[src/rtl/matrix_calc_pkg.sv]
// Shared constants and state encodings for the matrix storage/display blocks.
package matrix_calc_pkg;

    localparam int MAX_MATRICES = 10;
    localparam int MAX_DIM      = 5;
    localparam int ELEM_W       = 8;
    localparam int DISP_TIMEOUT = 16;

    localparam logic [7:0] ASCII_MINUS = 8'h2D;
    localparam logic [7:0] ASCII_SPACE = 8'h20;
    localparam logic [7:0] ASCII_CR    = 8'h0D;
    localparam logic [7:0] ASCII_LF    = 8'h0A;
    localparam logic [7:0] ASCII_ZERO  = 8'h30;

    typedef enum logic [2:0] {
        DISP_IDLE,
        DISP_REQ,
        DISP_WAIT_META,
        DISP_FETCH,
        DISP_WAIT_DATA,
        DISP_EMIT,
        DISP_SEP,
        DISP_DONE
    } disp_state_t;

endpackage

[src/rtl/dec3_split.sv]
// Splits a signed int8 into sign, three decimal digits and the count of significant digits.
module dec3_split
    import matrix_calc_pkg::*;
(
    input  logic [ELEM_W-1:0] value,
    output logic              neg,
    output logic [3:0]        hundreds,
    output logic [3:0]        tens,
    output logic [3:0]        ones,
    output logic [1:0]        digit_count
);

    // One extra bit so that -128 negates to +128 without overflow.
    logic [ELEM_W:0] mag;

    assign neg         = value[ELEM_W-1];
    assign mag         = neg ? (9'd0 - {value[ELEM_W-1], value}) : {1'b0, value};
    assign hundreds    = 4'(mag / 9'd100);
    assign tens        = 4'((mag / 9'd10) % 9'd10);
    assign ones        = 4'(mag % 9'd10);
    assign digit_count = (mag >= 9'd100) ? 2'd3 : ((mag >= 9'd10) ? 2'd2 : 2'd1);

endmodule

[src/rtl/matrix_display_reader.sv]
// Fetches one stored matrix element by element and streams it as ASCII decimal text.
module matrix_display_reader
    import matrix_calc_pkg::*;
#(
    parameter int TIMEOUT = DISP_TIMEOUT
) (
    input  logic              clk,
    input  logic              rst,
    input  logic              disp_req,
    input  logic [3:0]        disp_id,
    input  logic [2:0]        disp_m,
    input  logic [2:0]        disp_n,
    output logic              busy,
    output logic              done,
    output logic              err,
    output logic              start_disp,
    output logic [3:0]        matrix_id_sel,
    output logic              read_en,
    input  logic              meta_info_valid,
    input  logic              matrix_data_valid,
    input  logic [ELEM_W-1:0] data_in,
    input  logic              stor_error,
    output logic [7:0]        tx_data,
    output logic              tx_valid,
    input  logic              tx_ready
);

    disp_state_t       state_reg, state_next;
    logic [3:0]        id_reg, id_next;
    logic [2:0]        m_reg, m_next, n_reg, n_next;
    logic [2:0]        row_reg, row_next, col_reg, col_next;
    logic [ELEM_W-1:0] data_reg, data_next;
    logic [1:0]        char_idx_reg, char_idx_next;
    logic              sep_idx_reg, sep_idx_next;
    logic [7:0]        timer_reg, timer_next;
    logic              err_reg, err_next;

    logic       neg;
    logic [3:0] hundreds, tens, ones;
    logic [1:0] digit_count;
    logic [3:0] digit [3];
    logic [7:0] fmt_byte [4];
    logic [2:0] elem_len;
    logic [1:0] last_char;
    logic       req_bad, last_col, last_row, timed_out;

    dec3_split u_split (
        .value       (data_reg),
        .neg         (neg),
        .hundreds    (hundreds),
        .tens        (tens),
        .ones        (ones),
        .digit_count (digit_count)
    );

    assign digit[0]  = hundreds;
    assign digit[1]  = tens;
    assign digit[2]  = ones;
    assign elem_len  = {2'b00, neg} + {1'b0, digit_count};
    assign last_char = 2'(elem_len - 3'd1);

    // Character slot gi maps onto a digit position once the sign and leading zeros are skipped.
    genvar gi;
    generate
        for (gi = 0; gi < 4; gi++) begin : g_fmt
            logic [2:0] pos;
            assign pos = 3'(gi) + 3'd3 - {1'b0, digit_count} - {2'b00, neg};
            assign fmt_byte[gi] = ((gi == 0) && neg) ? ASCII_MINUS :
                                  (pos < 3'd3) ? (ASCII_ZERO + {4'd0, digit[pos[1:0]]}) :
                                  ASCII_ZERO;
        end
    endgenerate

    assign req_bad   = (int'(disp_id) >= MAX_MATRICES) ||
                       (disp_m == 3'd0) || (int'(disp_m) > MAX_DIM) ||
                       (disp_n == 3'd0) || (int'(disp_n) > MAX_DIM);
    assign last_col  = (col_reg == n_reg - 3'd1);
    assign last_row  = (row_reg == m_reg - 3'd1);
    assign timed_out = (timer_reg == 8'(TIMEOUT - 1));

    assign matrix_id_sel = id_reg;
    assign err           = err_reg;

    always_ff @(posedge clk) begin
        if (rst) begin
            state_reg    <= DISP_IDLE;
            id_reg       <= '0;
            m_reg        <= '0;
            n_reg        <= '0;
            row_reg      <= '0;
            col_reg      <= '0;
            data_reg     <= '0;
            char_idx_reg <= '0;
            sep_idx_reg  <= 1'b0;
            timer_reg    <= '0;
            err_reg      <= 1'b0;
        end else begin
            state_reg    <= state_next;
            id_reg       <= id_next;
            m_reg        <= m_next;
            n_reg        <= n_next;
            row_reg      <= row_next;
            col_reg      <= col_next;
            data_reg     <= data_next;
            char_idx_reg <= char_idx_next;
            sep_idx_reg  <= sep_idx_next;
            timer_reg    <= timer_next;
            err_reg      <= err_next;
        end
    end

    always_comb begin
        state_next    = state_reg;
        id_next       = id_reg;
        m_next        = m_reg;
        n_next        = n_reg;
        row_next      = row_reg;
        col_next      = col_reg;
        data_next     = data_reg;
        char_idx_next = char_idx_reg;
        sep_idx_next  = sep_idx_reg;
        timer_next    = timer_reg;
        err_next      = 1'b0;
        busy          = (state_reg != DISP_IDLE) && (state_reg != DISP_DONE);
        done          = (state_reg == DISP_DONE);
        start_disp    = 1'b0;
        read_en       = 1'b0;
        tx_valid      = 1'b0;
        tx_data       = '0;

        case (state_reg)
            DISP_IDLE: begin
                if (disp_req) begin
                    id_next = disp_id;
                    m_next  = disp_m;
                    n_next  = disp_n;
                    if (req_bad) err_next = 1'b1;
                    else         state_next = DISP_REQ;
                end
            end
            DISP_REQ: begin
                start_disp = 1'b1;
                timer_next = '0;
                row_next   = '0;
                col_next   = '0;
                state_next = DISP_WAIT_META;
            end
            DISP_WAIT_META: begin
                timer_next = timer_reg + 8'd1;
                if (stor_error || (!meta_info_valid && timed_out)) begin
                    err_next   = 1'b1;
                    state_next = DISP_IDLE;
                end else if (meta_info_valid) begin
                    state_next = DISP_FETCH;
                end
            end
            DISP_FETCH: begin
                read_en    = 1'b1;
                timer_next = '0;
                state_next = DISP_WAIT_DATA;
            end
            DISP_WAIT_DATA: begin
                timer_next = timer_reg + 8'd1;
                if (stor_error || (!matrix_data_valid && timed_out)) begin
                    err_next   = 1'b1;
                    state_next = DISP_IDLE;
                end else if (matrix_data_valid) begin
                    data_next     = data_in;
                    char_idx_next = '0;
                    state_next    = DISP_EMIT;
                end
            end
            DISP_EMIT: begin
                tx_valid = 1'b1;
                tx_data  = fmt_byte[char_idx_reg];
                if (tx_ready) begin
                    if (char_idx_reg == last_char) begin
                        sep_idx_next = 1'b0;
                        state_next   = DISP_SEP;
                    end else begin
                        char_idx_next = char_idx_reg + 2'd1;
                    end
                end
            end
            DISP_SEP: begin
                tx_valid = 1'b1;
                if (!last_col) tx_data = ASCII_SPACE;
                else           tx_data = sep_idx_reg ? ASCII_LF : ASCII_CR;
                if (tx_ready) begin
                    if (!last_col) begin
                        col_next   = col_reg + 3'd1;
                        state_next = DISP_FETCH;
                    end else if (!sep_idx_reg) begin
                        sep_idx_next = 1'b1;
                    end else if (last_row) begin
                        state_next = DISP_DONE;
                    end else begin
                        row_next   = row_reg + 3'd1;
                        col_next   = '0;
                        state_next = DISP_FETCH;
                    end
                end
            end
            DISP_DONE: state_next = DISP_IDLE;
            default:   state_next = DISP_IDLE;
        endcase
    end

endmodule

[config.mk]
export PLATFORM = ihp-sg13g2
export DESIGN_NAME = matrix_display_reader
export DESIGN_NICKNAME = d
export VERILOG_FILES = /design/src/rtl/matrix_calc_pkg.sv /design/src/rtl/dec3_split.sv /design/src/rtl/matrix_display_reader.sv
export SDC_FILE = /design/constraint.sdc
export NUM_CORES = 1
export LEC_CHECK = 0
export BUFFER_PORTS_ARGS = -buffer_cell sg13g2_buf_2
export CAP_MARGIN = 20
export CORE_MARGIN = 22
export CORE_UTILIZATION = 45
export CTS_CLUSTER_SIZE = 8
export DETAILED_ROUTE_END_ITERATION = 16
export PLACE_DENSITY = 0.63
export SYNTH_ARGS = -nofsm -noshare
export SYNTH_HDL_FRONTEND = slang
export SYNTH_SLANG_ARGS = --single-unit
[constraint.sdc]
create_clock -name clk -period 1.85 [get_ports clk]
set_clock_uncertainty 0.2 [all_clocks]
set_input_delay 0.0925 -clock clk [delete_from_list [all_inputs] [get_ports clk]]
set_output_delay 0.0925 -clock clk [all_outputs]
set_load 0.01 [all_outputs]
Word-level counts from Yosys, hierarchy flattened:

Index checks and enable logic that the tools add are counted.
Widths: inputs -> output; s select.

* bits in writable memories: 0
* memories kept: 0
* bits in registers: 39
* output and inout bits: 18
* latch bits: 0
* logic and storage cells: 180
* ROM bits: 0
* input bits: 25

* order comparisons: 14
* multiplexer cells: 68
* eq/ne operators: 27
* shifts and indexed selects: 0
* div/mod/pow operators: 4
* $add $sub $neg: 21
* multiply operators: 0
* bitwise gates (word level): 6
* reduce and logical (&&, ||, !) cells: 29

Operator list (number)
* $mux 3: 21
* $mux 7: 5
* $bmux 4 s2: 4
* $mux 4: 8
* $pmux 8 s2: 2
* $add 6x4->7 const A: 4
* $pmux 3 s8: 1
* $ne 2x2->1 const B: 11
* $mod 9x4->9 const B: 2
* $bmux 8 s2: 1
* $mux 8: 2
* $ge 3x3->1 const B: 5
* $ne 3x3->1 const B: 5
* $not 2->3: 5
* $reduce_and 5->1: 3
* $eq 3x3->1 const B: 4
* $lt 3x2->1 const B: 4
* $mux 2: 6
* $pmux 3 s2: 2
* $sub 3x1->3: 4
* $mux 1: 11
* $div 9x4->9 const B: 1
* $div 9x7->9 const B: 1
* $ge 9x4->1 const B: 1
* other kinds (34): 56

Depth between registers and ports, before layout:

* depth in word-level cells: 18
* gate-level depth with buffers: 11
* depth with buffers taken out: 8

Cells and area by module:

A second synthesis with hierarchy kept.

* cells, all modules: 561
* area total of the unflattened synthesis: 7070.1 um2

Modules (own cells, without submodules)
* matrix_display_reader: instances 1, cells each 390, area each 5246.9 um2, seq. area each 1910.6 um2
* dec3_split: instances 1, cells each 171, area each 1823.2 um2, seq. area each 0.0 um2

Worst setup path before layout:

Ideal clock, no wire load.

* path type: flip-flop to output port
* start point: reg data_reg[2]
* end point: out tx_data[0]
* cell stages (with the launch flop): 12
* buffers on the path: 3
* required time: 1.558 ns
* data arrival time: 1.655 ns
* setup slack: -0.097 ns
* cell sequence: dfrbpq_1 buf_8 nor4_2 mux2_1 a221oi_1 buf_2 buf_2 a21oi_1 nor4_1 nand2b_1 nand4_1 a22oi_1

* longest elaborated chain between the ends: 18
* elaborated cells on any way between the ends: 51
* classes of those cells: add/sub: 13; div: 4; order compare: 6; mux: 24; bitwise: 4

Ends and longest elaborated chain
* start, declared: RTL line matrix_display_reader.sv:32 `logic [ELEM_W-1:0] data_reg, data_next;`
* start signal, assigned: RTL line matrix_display_reader.sv:104 `data_reg <= data_next;`
* $sub 1x8->9: RTL line dec3_split.sv:17 `assign mag = neg ? (9'd0 - {value[ELEM_W-1], value}) : {1'b0, value};`
* $mux 9 *: RTL line dec3_split.sv:17
* parallel branches: the longest is 12 deep, another holds $div 9x4->9
* $bmux 8 s2 *: RTL line matrix_display_reader.sv:175 `tx_data = fmt_byte[char_idx_reg];`
* $mux 8 (not written as such) * (2 in series): RTL line matrix_display_reader.sv:175
* $pmux 8 s2 *: RTL line matrix_display_reader.sv:131 `case (state_reg)`
* end, declared: RTL line matrix_display_reader.sv:23 `output logic [7:0] tx_data,`

Every way passes the cells marked *. The select of a mux whose other input is x is not followed.

Final worst setup path:

* start point: reg data_reg[0]
* end point: out tx_data[3]

Same word-level chain as after synthesis.

==> flow_summary.ini <==
[status]
status = complete, but fails checks
violations = negative setup slack

[floorplan]
start_util_pct = 45.47
ios = 43
die_area_um2 = 27580
die_w_um = 166.1
die_y_um = 166.1
taps = 0
rows = 32
core-area_um2 = 14750

[clock_network]
cts_made_buffers = 9
clockBufferDepth = 2
tritoncts = built
clkTransAtPathRegs_ns = 0.04
cts_root_buf = buf_4
htreeDepth = 3
clock-sinks = 39
clock_latency_ns = 0.23

[hold_path]
hp-class = in2reg

[detailed_routing]
wl_mm = 15.28
postRouteAntennaNets = 0
viasPerCell = 6.055
routed.top_layer = Metal4
first_pass_iters = 4
drc_errors = 0
drtIter0Drc = 296
wl_metal2_mm = 8.673
num_vias = 4287
wl_metal4_um = 702
post_drt_wl_per_cell_um = 21.58
wl_metal3_mm = 5.900

[placement]
place_hpwl_mm = 12.09
portBuffers = 40
dp_slack_ns = -0.1083
placedInstanceArea_um2 = 7640
place_congestion = 0.5030

[logic_synthesis]
yosysWarnings = 1
ys_seq_elements = 39
yosys.area.top_type_share_pct = 28.49
syn_area_um2 = 6706
synthFlopType = dfrbpq_1
synth_cell_types = 37
netlist_instances = 553
ys_seq_area_share_pct = 28.49
yosysTopAreaCell = dfrbpq_1
yosys-top-cells-area = dfrbpq_1 28%, a21oi_1 9.2%, nand2_1 8.7%, o21ai_1 5.5%, nor2_1 4.8%
synth_area_per_cell_um2 = 12.13

[sta]
min_period_over_period_pct = 116.3
tightestPinTransition_ns = 0.2996
drv_fanout = 0
clock.fmax_mhz = 464.9
final-hold-violation-count = 0
fin_tns_setup_ns = -1.203
fin_ws_ns = -0.3011
fin_crit_ns = 2.151
max-slew-margin-rel_pct = 88.05
setup_viol = 6
rsz0062_at_grt = true
maxSlewViolCount = 0
whs_ns = 0.002841

[grt]
antenna_found_initial = 0
grt_pass1_wl_mm = 25.09
grt_overflow = 0
grt_max_degree = 9
track_usage_pct = 7.523
grt_pass1_vias = 4105

[pwr]
power.total_uw = 2216
power.density_nw_per_um2 = 268.0
vdd.ir_drop.worst_mv = 5.798
leakage_uw = 0.4373

[layout]
drive_gt1_share_pct = 12.29
num_antenna_cells = 0
final_common_cell = nand2_1
layout.nets = 734
stdcell_area_um2 = 8270
area_growth_pct = 23.32
layout_common_cells = 80 x nand2_1, 74 x buf_1, 65 x a21oi_1

[worst_setup_path]
crit_path_max_fanout = 6
cp-start-kind = flip-flop
required_ns = 1.56
cp.arrival_ns = 1.86
crit_type = reg2out
end_kind = output pin

[run]
drv_cap = 0
area by class of cell:
class	instances	area (um2)
Clock buffer	9	130.6
Clock inverter	1	5.443
Fill cell	878	6477
Inverter	19	103.4
Multi-Input combinational cell	440	4277
Sequential cell	39	1911
Tie cell	41	297.6
Timing Repair Buffer	159	1546
critical path, cell delays in order, from the launching register on:
cell      delay, ns
dfrbpq_1       0.19
nor4_2         0.17
mux2_1         0.20
a221oi_1       0.21
buf_8          0.14
buf_16         0.07
and2_2         0.11
a22oi_1        0.06
nand3b_1       0.12
a221oi_1       0.17
or3_1          0.12
buf_2          0.08
Yosys cell counts (10+ instances only):
cell	n
a21o_1	10
xnor2_1	10
a22oi_1	14
a221oi_1	11
nor3_1	22
nor4_1	10
o21ai_1	41
a21oi_1	68
and2_1	13
or3_1	10
nand2b_1	15
nand2_1	80
nand3_1	20
nor2b_1	12
buf_1	43
nor2_1	44
nand3b_1	11
dfrbpq_1	39
inv_1	19
power breakdown:
part	switching (uW)	internal (uW)	total, uW
registers	48.1	1240	1290
logic	323	228	551
clock network	198	180	379
final timing paths:
kind / startpoint / cells after the start / endpoint / slack, ns
max: data_reg[0] / 11 / tx_data[3] / -0.30
min: stor_error / 5 / err / 0.003
max reg2reg: data_reg[0] / 11 / state_reg[0] / -0.03
min reg2reg: matrix_id_sel[3] / 2 / matrix_id_sel[3] / 0.10
per-layer routing:
layer / GRT usage [%] / vias to the layer above
Metal5: 0 / -
Metal4: 0.1791 / 0
Metal3: 10.20 / 155
Metal2: 21.09 / 1919
Metal1: - / 2213
cells by family after synthesis:
group,share of synthesized area [%]
other cells,0.2165
mux,2.165
compound gates,21.50
buf+inv,8.009
simple gates,36.37
flops,28.49
xor+xnor,3.247
per-stage QoR:
stage	cells	utilization, %
2_1_floorplan	592	-
3_3_place_gp	667	51.81
3_5_place_dp	667	51.81
4_1_cts	702	55.66
5_1_grt	708	56.08
6_report	708	56.08
repair_timing:
| item | CTS | global route |
|---|---|---|
| hold buffers | 21 | 0 |
| gates resized for setup | 8 | 6 |
| endpoints found under the setup margin | 7 | 11 |
| setup buffers | 4 | 6 |
| endpoints found under the hold margin | 25 | 0 |
| pin swaps | 4 | 5 |
Power figures use the tool's default switching activity.
